## config.mk

```make
export PLATFORM = asap7
export DESIGN_NAME = subbytes_sched
export DESIGN_NICKNAME = d
export VERILOG_FILES = /design/src/rtl/subbytes_sched.sv
export SDC_FILE = /design/constraint.sdc
export NUM_CORES = 1
export LEC_CHECK = 0
export ABC_CLOCK_PERIOD_IN_PS = 1320
export BUFFER_PORTS_ARGS = -buffer_cell BUFx2_ASAP7_75t_R
export CAP_MARGIN = 20
export CORE_MARGIN = 2
export CORE_UTILIZATION = 50
export CORNER = WC
export CTS_CLUSTER_SIZE = 40
export DETAILED_ROUTE_END_ITERATION = 8
export PLACE_DENSITY_LB_ADDON = 0.05
export SYNTH_ARGS = -nofsm -noshare
export SYNTH_HDL_FRONTEND = slang
export SYNTH_SLANG_ARGS = --single-unit
```

## constraint.sdc

```tcl
# times in ps, capacitances in fF
create_clock -name clk -period 1320 [get_ports clk]
set_input_delay 66 -clock clk [delete_from_list [all_inputs] [get_ports clk]]
set_output_delay 66 -clock clk [all_outputs]
set_load 1 [all_outputs]
```

## src/rtl/subbytes_sched.sv

```systemverilog
// subbytes_sched: byte-serial AES SubBytes sequencer sharing one
// Canright S-box core, plain or first-order masked.
package subbytes_sched_pkg;

  typedef enum logic [1:0] {
    FILL,
    RUN_REQ,
    RUN_WAIT,
    DRAIN
  } state_e;

  typedef struct packed {
    logic [7:0] data;
    logic [7:0] mask;
  } entry_t;

  typedef struct packed {
    logic       masked;
    logic [7:0] data;
    logic [7:0] mask_in;
    logic [7:0] mask_out;
    logic [7:0] rnd;
  } sb_op_t;

  // Galois form of x^16+x^14+x^13+x^11+1, shifting right
  function automatic logic [15:0] lfsr_step(
    input logic [15:0] s
  );
    return {1'b0, s[15:1]}
         ^ (s[0] ? 16'hB400 : 16'h0000);
  endfunction

endpackage

module subbytes_sched
  import subbytes_sched_pkg::*;
#(
  parameter int          N_BYTES   = 16,
  parameter logic [15:0] LFSR_SEED = 16'hACE1
) (
  input  logic       clk,
  input  logic       rst_n,
  input  logic       masked_en,
  input  logic       flush,
  input  logic       in_valid,
  output logic       in_ready,
  input  logic [7:0] in_byte,
  input  logic [7:0] in_mask,
  output logic       out_valid,
  input  logic       out_ready,
  output logic [7:0] out_byte,
  output logic [7:0] out_mask,
  output logic       busy,
  output logic       done,
  output logic       sb_req,
  output logic       sb_masked,
  output logic [7:0] sb_data,
  output logic [7:0] sb_mask_in,
  output logic [7:0] sb_mask_out,
  output logic [7:0] sb_rand,
  input  logic       sb_ack,
  input  logic [7:0] sb_result
);

  localparam int IW =
    (N_BYTES > 1) ? $clog2(N_BYTES) : 1;
  localparam logic [IW-1:0] LAST =
    IW'(N_BYTES - 1);

  state_e        state_q;
  state_e        state_d;
  logic [IW-1:0] idx_q;
  logic [IW-1:0] idx_d;
  entry_t        mem_q [N_BYTES];
  entry_t        cur;
  logic          mode_q;
  logic [15:0]   lfsr_q;
  sb_op_t        op_q;
  sb_op_t        req_op;
  sb_op_t        sb_op;
  logic          idx_last;
  logic          in_fire;
  logic          out_fire;
  logic          ack_fire;

  assign cur      = mem_q[idx_q];
  assign idx_last = (idx_q == LAST);
  assign in_fire  = in_valid & in_ready;
  assign out_fire = out_valid & out_ready;
  assign ack_fire = (state_q == RUN_WAIT)
                  & sb_ack & ~flush;

  // state register
  always_ff @(posedge clk or negedge rst_n) begin
    if (!rst_n) begin
      state_q <= FILL;
      idx_q   <= '0;
    end else begin
      state_q <= state_d;
      idx_q   <= idx_d;
    end
  end

  // next state
  always_comb begin
    state_d = state_q;
    idx_d   = idx_q;
    if (flush) begin
      state_d = FILL;
      idx_d   = '0;
    end else begin
      unique case (state_q)
        FILL: begin
          if (in_fire) begin
            if (idx_last) begin
              state_d = RUN_REQ;
              idx_d   = '0;
            end else begin
              idx_d = idx_q + 1'b1;
            end
          end
        end
        RUN_REQ: state_d = RUN_WAIT;
        RUN_WAIT: begin
          if (sb_ack) begin
            if (idx_last) begin
              state_d = DRAIN;
              idx_d   = '0;
            end else begin
              state_d = RUN_REQ;
              idx_d   = idx_q + 1'b1;
            end
          end
        end
        DRAIN: begin
          if (out_fire) begin
            if (idx_last) begin
              state_d = FILL;
              idx_d   = '0;
            end else begin
              idx_d = idx_q + 1'b1;
            end
          end
        end
        default: begin
          state_d = FILL;
          idx_d   = '0;
        end
      endcase
    end
  end

  // operands for the request issued this cycle
  always_comb begin
    req_op        = '0;
    req_op.masked = mode_q;
    if (mode_q) begin
      req_op.data     = cur.data;
      req_op.mask_in  = cur.mask;
      req_op.mask_out = lfsr_q[7:0];
      req_op.rnd      = lfsr_q[15:8];
    end else begin
      req_op.data = cur.data ^ cur.mask;
    end
  end

  // outputs
  always_comb begin
    in_ready  = 1'b0;
    out_valid = 1'b0;
    busy      = 1'b0;
    sb_req    = 1'b0;
    sb_op     = '0;
    unique case (1'b1)
      (state_q == FILL):
        in_ready = rst_n & ~flush;
      (state_q == RUN_REQ): begin
        busy   = 1'b1;
        sb_req = ~flush;
        sb_op  = req_op;
      end
      (state_q == RUN_WAIT): begin
        busy  = 1'b1;
        sb_op = op_q;
      end
      (state_q == DRAIN):
        out_valid = ~flush;
      default: ;
    endcase
    done     = out_valid & out_ready & idx_last;
    out_byte = (state_q == DRAIN) ? cur.data : '0;
    out_mask = (state_q == DRAIN) ? cur.mask : '0;
  end

  assign sb_masked   = sb_op.masked;
  assign sb_data     = sb_op.data;
  assign sb_mask_in  = sb_op.mask_in;
  assign sb_mask_out = sb_op.mask_out;
  assign sb_rand     = sb_op.rnd;

  // operands are frozen for the whole wait
  always_ff @(posedge clk or negedge rst_n) begin
    if (!rst_n) begin
      mode_q <= 1'b0;
      lfsr_q <= LFSR_SEED;
      op_q   <= '0;
    end else if (!flush) begin
      if (in_fire && idx_last)
        mode_q <= masked_en;
      if (state_q == RUN_REQ) begin
        op_q <= req_op;
        if (mode_q)
          lfsr_q <= lfsr_step(lfsr_q);
      end
    end
  end

  // results overwrite their source byte in place
  always_ff @(posedge clk or negedge rst_n) begin
    if (!rst_n) begin
      for (int i = 0; i < N_BYTES; i++)
        mem_q[i] <= '0;
    end else if (in_fire) begin
      mem_q[idx_q] <= '{data: in_byte,
                        mask: in_mask};
    end else if (ack_fire) begin
      mem_q[idx_q] <= '{data: sb_result,
                        mask: op_q.mask_out};
    end
  end

endmodule

```

Yosys cells after proc, flatten, opt, wreduce, memory -nomap -nowiden
Cells that the tools add are included.
- input port bits: 31
- bits in registers: 312
- logic and storage cells: 107
- output and inout port bits: 54
- muxes and demuxes: 33
- reductions and logical operators: 11
- bitwise logic cells: 10
- add/subtract/negate cells: 1
- eq/ne operators: 9
- $lt $le $gt $ge: 2
- operators by type and width (operator ; number):
    $bwmux W256 ; 2
    $mux W256 ; 2
    $pmux W33 S2 ; 1
    $bmux W16 S4 ; 1
    $demux W16 S4 ; 1
    $mux W16 ; 4
    $mux W24 ; 1
    $mux W8 ; 3
    $mux W4 ; 5
    $xor A15 B16 Y16 ; 1
    $mux W2 ; 7
    $ne A3 B3 Y1 const B ; 4
    $pmux W4 S3 ; 1
    $pmux W2 S4 ; 1
    $xor A8 B8 Y8 ; 1
    $and A1 B1 Y1 ; 6
    $ge A5 B5 Y1 const B ; 1
    $lt A5 B1 Y1 const B ; 1
    $not A4 Y5 ; 1
    $reduce_and A5 Y1 ; 1
    $add A4 B1 Y4 const B ; 1
    $eq A2 B2 Y1 const B ; 2
    $eq A4 B4 Y1 const B ; 1
    $mux W1 ; 4
    11 further kinds ; 13

Longest topological paths before layout
Gate-level depths: netlist (run 1).
- depth after elaboration: 8
- depth in mapped cells: 11
- mapped depth without buffers: 6

Least setup slack after synthesis (run 1)
No wires, ideal clock.
- path kind: register -> output
- start: reg idx_q[0]
- end: out sb_data[5]
- cell stages (with the launch flop): 9
- data required time: 1254.0 ps
- buffers on the path: 4
- setup slack: 760.4 ps
- data arrival time: 493.6 ps
- path through: DFFASRHQNx1 BUFx2 BUFx2 BUFx3 AO21x1 OA211x2 OR3x1 AO32x1 BUFx2
- word-level cells in the longest chain between the ends: 7
- ends and longest elaborated chain (element ; RTL line ; text):
    start: declaration ; 72 ; logic [IW-1:0] idx_q;
    start signal: assignment ; 100 ; idx_q <= idx_d;
    $not A4 Y5 (implied by the code) (*) ; 86 ; assign cur = mem_q[idx_q];
    $bmux W16 S4 (*) ; 86 ;
    $mux W16 (implied by the code) (*) (2 in a row) ; 86 ;
    $xor A8 B8 Y8 ; 163 ; req_op.data = cur.data ^ cur.mask;
    $mux W8 (*) ; 157 ; if (mode_q) begin
    $pmux W33 S2 (*) ; 174 ; unique case (1'b1)
    end: declaration ; 57 ; output logic [7:0] sb_data,
Every way passes the cells marked *; elsewhere a longest branch is shown, timed or not. The select of a mux whose other input is x is not followed.

Worst setup path after layout (run 1)
- start: reg idx_q[1]
- end: out sb_data[1]
Same word-level chain as after synthesis.

==> results.yml, run 1 <==
synth:
  synthCells: 1689
  synth.top_cell.area_share_pct: 47.3
  synth_area_sq_um: 250
  ys_types: 37
  synth-async-reset-ratio_pct: 100
  yosys_warnings: 1
  synth_largest_area_cell: "DFFASRHQNx1"
  seq_area_frac_synth_pct: 47.3
  syn-mean-instance-area_sq_um: 0.148
  netlist_top_cells_area: "DFFASRHQNx1, NAND2x1, OA21x2"
  synth_top_flop_cell: "DFFASRHQNx1"
  ys_seq_elements: 312
floorplan:
  die_h_um: 26.4
  fp-row-count: 82
  core-area_sq_um: 494
  start_util_pct: 50.6
  die_width_um: 26.4
  dieArea_sq_um: 695
  io_pins: 85
route:
  routed_wirelength_um: 6160
  drt_iter0_drc: 423
  ant_nets: 0
  wl_m4_um: 590
  firstDrtPassIters: 4
  drc_errors: 0
  m3_length_um: 3140
  vias_per_cell: 8.02
  wl_per_cell_um: 2.83
  wl_m2_um: 2280
  via_count: 17400
run:
  maxCapViolations: 0
sta:
  finalCriticalPeriod_ps: 1037
  slew-limit-headroom_pct: 14.0
  setup_viol: 0
  rsz0062_at_grt: "no"
  tightestPinTransition_ps: 275
  hold_viol: 0
  fin_setup_tns_ps: 0
  slew_violations: 0
  fmax_mhz: 965
  fin_crit_sh_pct: 78.5
  clock_skew_ps: 13.7
  whs_ps: 8.79
layout:
  layout-drive-gt1-share_pct: 31.6
  fin_area_sq_um: 274
  final_common_cell: "NAND2x1"
  layout.nets: 2030
  final.fill_count: 2575
  mostFrequentLayoutCells: "NAND2x1, DFFASRHQNx1, TIEHIx1"
  utilization_pct: 55.5
  area_growth_pct: 9.55
  antenna_cells: 0
worst_setup_path:
  end_kind: "primary output"
  cp_top_family: "buffers and inverters"
  cp_data_arrival_time_ps: 971
  crit_type: "reg -> out"
  start_kind: "register"
  rr_startpoint: "idx_q[1]$_DFFE_PN0P_"
  worstSetupStartpoint: "idx_q[1]$_DFFE_PN0P_"
  cpPeakStageDelay_ps: 149
  crit_fanout: 82
  rrSetupSlack_ps: 527
  crit_buf_inv: 4
  critPathSlowestCell: "BUFx5"
  cp.required_ps: 1254
  crit_path_cell_trace: "BUFx5, BUFx5, BUFx2, NAND2x1, OA211x2, OR3x1, OA211x2, OR3x1, AO32x1, BUFx2"
grt:
  grt-ovfl-total: 0
  grt_use_total_pct: 10.3
  grt_first_pass_wirelength_um: 9220
  grt_max_degree: 92
  grt_pass1_vias: 15300
clock_tree:
  clock_path_buffers: 3
  path_clk_slew_ps: 25
  htree_levels: 1
  cts_tree: "done"
  clk_latency_ps: 130
  cts_num_sinks: 312
  root_buffer: "BUFx8"
  numCtsBuffers: 20
power_and_ir_drop:
  p_switching_uw: 289
  power.share.sequential_pct: 38.8
  pwr-share-clk_pct: 21.7
  leakage_uw: 2.92
  powerDensity_mw_per_mm2: 2910
  intPower_uw: 504
  sw_frac_of_total_pct: 36.3
  p_comb_share_pct: 39.5
  peakVddDrop_mv: 1.65
place:
  place_congestion: 0.581
  port_buffers: 84
  hpwl_um: 4050
  place_area_sq_um: 265
hold_path:
  hold_class: "in -> async"
run_status:
  status: "completed"
worst paths after layout:
path                                          endpoint  cells after the start
worst max register to register    op_q[27]$_DFFE_PN0P_                      9
worst min-delay path               op_q[1]$_DFFE_PN0P_                      3
min in group clk                state_q[1]$_DFFE_PN0P_                      4
worst min register to register     op_q[5]$_DFFE_PN0P_                      1
max in group asynchronous       mem_q[129]$_DFFE_PN0P_                      4
worst max-delay path                        sb_data[1]                     10
metal layers:
| layer | up-vias | share of wire [%] | GRT usage (%) |
|---|---|---|---|
| M1 | 6041 | - | - |
| M5 | 0 | 2.5 | 1.62 |
| M2 | 10200 | 37 | 24.8 |
| M6 | 0 | 0 | 0 |
| M3 | 1133 | 51 | 22.0 |
| M4 | 121 | 9.6 | 1.87 |
| M7 | - | 0 | 0 |
kinds of logic after synthesis:
group / after synthesis / share of synthesized area (%)
xor+xnor: 5 / 0.321
flops: 312 / 47.3
simple gates: 613 / 21.7
other cells: 1 / 0.0175
buf+inv: 226 / 6.23
compound gates: 532 / 24.4
cells in the mapped netlist (5+ instances only):
cell type	instances
AND4x1	7
BUFx4f	5
DFFASRHQNx1	312
OAI21x1	31
NAND2x1	387
AO33x2	18
OR3x1	60
OR4x1	10
OA211x2	61
OR2x2	14
OA21x2	271
BUFx3	18
OAI22x1	50
AO221x1	8
AOI21x1	25
AO21x1	39
INVx1	74
AO32x1	8
BUFx2	117
OA33x2	5
BUFx6f	6
AND3x1	21
AO211x2	6
AO31x2	8
AND2x2	80
NOR2x1	28
what timing repair did:
action / in CTS / in global routing
hold buffers: 7 / 0
hold endpoints to repair: 46 / 0
setup buffers: 0 / 0
setup endpoints to repair: 0 / 0
worst min-delay path: stages:
cell and delay, ps:
BUFx2 20, BUFx8 36, BUFx8 61
through the flow:
| stage | instances | setup slack [ps] | total power [uW] |
|---|---|---|---|
| 6_report | 2176 | 283 | 796 |
| 2_1_floorplan | 2000 | 760 | 569 |
| 3_3_place_gp | 2134 | 429 | 624 |
| 3_5_place_dp | 2134 | 423 | 626 |
| 5_1_grt | 2176 | 238 | 823 |
| 4_1_cts | 2176 | 279 | 798 |
flip-flops by register name, indices dropped and copies added, names as in the netlist:
signal	cells
op_q	33
mem_q	256
mode_q	1
lfsr_q	16
state_q	2
idx_q	4
layout make-up:
| cell class | instances | area, sq um | area share (%) |
|---|---|---|---|
| Sequential cell | 312 | 118 | 43.2 |
| Inverter | 78 | 3.53 | 1.29 |
| Multi-Input combinational cell | 1150 | 116 | 42.4 |
| Clock inverter | 8 | 0.802 | 0.293 |
| Tap cell | 164 | 4.78 | 1.75 |
| Clock buffer | 27 | 7.13 | 2.60 |
| Tie cell | 312 | 13.6 | 4.98 |
| Timing Repair Buffer | 125 | 9.62 | 3.51 |
power by group through the flow:
| stage | Sequential [uW] | Combinational, uW | Clock, uW |
|---|---|---|---|
| after floorplan | 307 | 262 | 0 |
| after global placement | 313 | 311 | 0 |
| after detailed placement | 313 | 313 | 0 |
| after CTS | 309 | 315 | 174 |
| after global routing | 312 | 330 | 181 |
| final | 309 | 314 | 173 |
No activity file was read; power rests on OpenSTA's default activity.
==> run 2: changes to the inputs <==
Settings changed: ABC_CLOCK_PERIOD_IN_PS 1320 to 870.
Clock period 1320 ps to 870 ps, I/O delays scaled along.
==> run 2 against run 1 <==
Net effect:
- via count hardly changed
- clock skew is 3.1 ps higher
- highest routed layer unchanged
- die area stayed put
- flip-flop and latch count unchanged
- worst hold slack improved by 0.28 ps
- critical path type unchanged
==> results.yml, run 2 (synthesis gave the netlist of run 1 again) <==
run_status:
  status: "completed"
worst_setup_path:
  rr_startpoint: "state_q[1]$_DFFE_PN0P_"
  ff2ff_path_depth: 6
  start_kind: "register"
  crit_type: "reg -> out"
  worstSetupStartpoint: "idx_q[1]$_DFFE_PN0P_"
  crit_fanout: 68
  cp_data_arrival_time_ps: 800
  end_kind: "primary output"
  cp.required_ps: 827
route:
  via_count: 17400
  drc_errors: 0
  drt_iter0_drc: 375
  ant_nets: 0
  wl_per_cell_um: 2.82
  firstDrtPassIters: 4
  routed_wirelength_um: 6170
  vias_per_cell: 7.97
layout:
  layout-drive-gt1-share_pct: 32.0
  layout.nets: 2042
  regMostFlops: "mem_q"
  largest_reg_flops: 256
  mostFrequentLayoutCells: "NAND2x1, DFFASRHQNx1, TIEHIx1"
  final_common_cell: "NAND2x1"
  instances_no_fill: 2188
  area_growth_pct: 10.2
  antenna_cells: 0
  utilization_pct: 55.8
  reg.largest.list: "mem_q (256), op_q (33), lfsr_q (16)"
floorplan:
  dieArea_sq_um: 695
  start_util_pct: 50.6
  die_h_um: 26.4
  die_width_um: 26.4
  io_pins: 85
  fp-row-count: 82
  core-area_sq_um: 494
hold_path:
  hold_class: "in -> async"
run:
  maxCapViolations: 0
place:
  port_buffers: 84
  dp_cells: 2144
  hpwl_um: 4080
  place_congestion: 0.578
  pre_cts_slack_ps: 145
sta:
  setup_viol: 0
  slew_violations: 0
  finalWorstSetupSlack_ps: 26.1
  tightestPinTransition_ps: 287
  rsz0062_at_grt: "no"
  fin_crit_sh_pct: 97.0
  fmax_mhz: 1190
  hold_viol: 0
  clock_skew_ps: 16.8
  fin_setup_tns_ps: 0
  slew-limit-headroom_pct: 10.4
  finalCriticalPeriod_ps: 844
power_and_ir_drop:
  p_comb_share_pct: 39.4
  intPower_uw: 766
  sw_frac_of_total_pct: 36.1
  powerDensity_mw_per_mm2: 4370
  power.share.sequential_pct: 39.0
  p_switching_uw: 434
  pwr-share-clk_pct: 21.6
  leakage_uw: 2.96
  peakVddDrop_mv: 2.56
clock_tree:
  cts_tree: "done"
  clk_latency_ps: 133
  path_clk_slew_ps: 23
  htree_levels: 1
  cts_num_sinks: 312
  numCtsBuffers: 19
  clock_path_buffers: 3
  root_buffer: "BUFx8"
  postCtsSetupRepairBufs: 0
grt:
  grt_pass1_vias: 15200
  grt_max_degree: 81
  grt_first_pass_wirelength_um: 9210
  grt-ovfl-total: 0
  grt_use_total_pct: 10.4
run 2: cell types whose count changed in the layout (fill, tap and decap cells not counted), sizes merged:
cell,before,now
INV,86,83
BUF,152,167
run 2: power groups by stage:
stage          Combinational, uW  Clock, uW  Sequential, uW
6_report                     475        260             469
2_1_floorplan                396          0             466
3_3_place_gp                 469          0             475
3_5_place_dp                 472          0             476
5_1_grt                      497        272             473
4_1_cts                      474        262             469
run 2: layout make-up:
cell class                 count  area (sq um)
clock buffer                  29          7.29
clock inverter                 5         0.510
timing repair buffer         138          11.3
tap                          164          4.78
sequential                   312           118
multi-input combinational   1150           116
inverter                      78          3.53
fill                        2649           218
tie                          312          13.6
run 2: per-layer routing:
| metal | wire length (um) | vias up | GRT usage (%) | part of all wire [%] |
|---|---|---|---|---|
| M6 | 0 | 0 | 0 | 0 |
| M4 | 550 | 99 | 1.72 | 8.9 |
| M2 | 2350 | 10200 | 25.2 | 38 |
| M3 | 3140 | 1045 | 22.0 | 51 |
| M7 | 0 | - | 0 | 0 |
| M1 | - | 6065 | - | - |
| M5 | 133 | 0 | 1.39 | 2.2 |
run 2: repair_timing:
action                                  4_1_cts  5_1_grt
endpoints found under the hold margin        75        0
endpoints found under the setup margin        0        3
hold buffers                                 10        0
run 2: critical path: stages (launching register included):
cell and delay (ps):
DFFASRHQNx1 107, BUFx6f 90, BUFx6f 98, NAND2x1 27
OA211x2 58, OR3x1 49, OA211x2 61, OR3x1 55
AO32x1 49, BUFx2 36
run 2: final timing paths:
path                                     endpoint  slack [ps]
max                                    sb_data[5]          26
min                           op_q[7]$_DFFE_PN0P_           9
max reg2reg                 mem_q[71]$_DFFE_PN0P_         167
min reg2reg                   op_q[6]$_DFFE_PN0P_          85
max in group asynchronous   mem_q[30]$_DFFE_PN0P_         488
min in group clk           state_q[0]$_DFFE_PN0P_          12
run 2: metrics by stage:
| step | hold slack [ps] | cell area [sq um] | power [uW] |
|---|---|---|---|
| floorplan | 0.658 | 264 | 862 |
| global placement | 66.7 | 267 | 944 |
| detailed placement | 63.5 | 267 | 947 |
| CTS | 5.62 | 275 | 1210 |
| global route | 4.75 | 275 | 1240 |
| finish | 9.06 | 275 | 1200 |
==> run 3: changes to the inputs <==
Settings changed: ABC_AREA set to 1, CORE_ASPECT_RATIO set to 0.6.
==> run 3 against run 2 <==
Net effect:
- the flow now finishes with violations (negative hold slack)
- routed wire length increased by 1.2%
- non-clock buffer count increased by 14
- first-iteration DRC count decreased by 13%
- worst hold slack got worse by 9.6 ps
- maximum frequency increased by 1.3%
- worst setup slack improved by 11 ps
- die area increased by 4.4%
- sequential power decreased by 2%
- clock-buffer cell count increased by 1
- register-to-register slack improved by 46 ps
- flip-flop and latch count unchanged
- critical path type unchanged
- largest cell class is now multi-input gates
- largest power group unchanged
==> results.yml, run 3 <==
layout:
  utilization_pct: 56.0
  area_growth_pct: 9.04
  mostFrequentLayoutCells: "NOR2x1, DFFASRHQNx1, TIEHIx1"
  layout.nets: 2199
  final_common_cell: "NOR2x1"
  largest_reg_flops: 256
  antenna_cells: 0
  layout-drive-gt1-share_pct: 11.9
  regMostFlops: "mem_q"
  reg.largest.list: "mem_q (256), op_q (33), lfsr_q (16)"
  instances_no_fill: 2340
clock_tree:
  root_buffer: "BUFx8"
  numCtsBuffers: 18
  clk_latency_ps: 129
  path_clk_slew_ps: 28
  cts_resized: 0
  postCtsSetupRepairBufs: 0
  htree_levels: 1
  cts_num_sinks: 312
  cts_tree: "done"
  clock_path_buffers: 3
  holdBufCountCts: 34
worst_setup_path:
  end_kind: "primary output"
  start_kind: "register"
  cp_data_arrival_time_ps: 790
  crit_fanout: 18
  ff2ff_path_depth: 9
  crit_type: "reg -> out"
  cp.required_ps: 827
synth:
  synth.top_cell.area_share_pct: 45.4
  seq_area_frac_synth_pct: 45.4
  synth-async-reset-ratio_pct: 100
  ys_types: 34
  yosys_warnings: 1
  ys_seq_elements: 312
  synth_largest_area_cell: "DFFASRHQNx1"
  synth.most_common_cell: "NOR2x1"
  synth_top_flop_cell: "DFFASRHQNx1"
  yosys-top-cells-count: "NOR2x1, DFFASRHQNx1, AO21x1, OAI21x1, INVx1"
  netlist_top_cells_area: "DFFASRHQNx1, NOR2x1, AO21x1"
  syn-mean-instance-area_sq_um: 0.142
  synth_area_sq_um: 261
  synthCells: 1837
route:
  vias_per_cell: 7.71
  wl_per_cell_um: 2.67
  wl_m4_um: 634
  drt_iter0_drc: 325
  wl_m2_um: 2550
  via_count: 18000
  m3_length_um: 2920
  ant_nets: 0
  drc_errors: 0
  firstDrtPassIters: 4
  routed_wirelength_um: 6240
floorplan:
  start_util_pct: 51.3
  die_h_um: 21.7
  core-area_sq_um: 508
  fp-row-count: 64
  io_pins: 85
  die_width_um: 33.5
  dieArea_sq_um: 726
run_status:
  failed_checks: "negative hold slack"
  status: "complete, but fails checks"
grt:
  grt-ovfl-total: 0
  grt_max_degree: 86
  grt_pass1_vias: 15400
  grt_use_total_pct: 10.1
  grt_first_pass_wirelength_um: 9350
power_and_ir_drop:
  powerDensity_mw_per_mm2: 4710
  leakage_uw: 2.78
  finalPower_uw: 1340
  peakVddDrop_mv: 1.93
place:
  hpwl_um: 4140
  port_buffers: 84
  dp_cells: 2273
  pre_cts_slack_ps: 185
  place_congestion: 0.576
sta:
  clock_skew_ps: 14.6
  finalWorstSetupSlack_ps: 36.9
  whs_ps: -0.525
  fmax_mhz: 1200
  slew-limit-headroom_pct: 17.7
  setup_viol: 0
  finalCriticalPeriod_ps: 833
  fin_setup_tns_ps: 0
  rsz0062_at_grt: "no"
  hold_viol: 4
  tightestPinTransition_ps: 263
  slew_violations: 0
  fin_crit_sh_pct: 95.8
hold_path:
  hold_class: "in -> async"
run:
  maxCapViolations: 0
[run 3: kinds of logic after synthesis]
group | after synthesis | synth area share [%]
AOI/OAI and AO/OA | 564 | 22.0
xor gates and xnor gates | 11 | 0.677
buffers and inverters | 289 | 7.78
DFF | 312 | 45.4
other | 1 | 0.0168
and+or+nand+nor | 660 | 24.1
[run 3: worst paths after layout]
check                                     start                      to  slack (ps)
setup / recovery           idx_q[0]$_DFFE_PN0P_              sb_data[4]          37
hold / removal                            rst_n     op_q[7]$_DFFE_PN0P_        -0.5
setup reg to reg           idx_q[0]$_DFFE_PN0P_    op_q[28]$_DFFE_PN0P_         213
hold reg to reg            op_q[19]$_DFFE_PN0P_    op_q[19]$_DFFE_PN0P_          89
max in group asynchronous                 rst_n  mem_q[223]$_DFFE_PN0P_         619
min in group clk                   sb_result[1]  mem_q[249]$_DFFE_PN0P_           7
[run 3: cell type report]
class | instances | area (sq um)
fill | 2796 | 223
multi-input combinational | 1235 | 122
sequential | 312 | 118
tie | 312 | 13.6
timing repair buffer | 152 | 11.8
clock buffer | 30 | 7.33
inverter | 137 | 6.28
tap | 161 | 4.69
clock inverter | 1 | 0.0729
[run 3: worst max-delay path, stage by stage (launching register included)]
cell and delay, ps:
DFFASRHQNx1 145, INVx5 69, NAND2x1 117, BUFx3 76, NOR2x1 26, NOR3x1 27, NOR2x1 24, NAND2x1 51
XOR2x2 58, OAI21x1 20, BUFx2 39
[run 3: per-stage QoR]
step / hold slack, ps / area (sq um)
after floorplan: 0.658 / 274
after global placement: 54.5 / 274
after detailed placement: 54.8 / 274
after CTS: 1.06 / 284
after global routing: 3.20 / 284
final: -0.525 / 284
[run 3: power breakdown]
group / switching, uW / internal [uW] / total [uW]
combinational: 377 / 250 / 629
sequential: 58.3 / 400 / 459
clock: 115 / 136 / 252
[run 3: layer usage]
| layer | up-vias | share of wire [%] | GRT usage, % |
|---|---|---|---|
| M3 | 1159 | 47 | 19.2 |
| M7 | - | 0 | 0 |
| M1 | 6286 | - | - |
| M6 | 0 | 0 | 0 |
| M2 | 10400 | 41 | 26.5 |
| M4 | 139 | 10 | 2.27 |
| M5 | 2 | 2.3 | 1.42 |
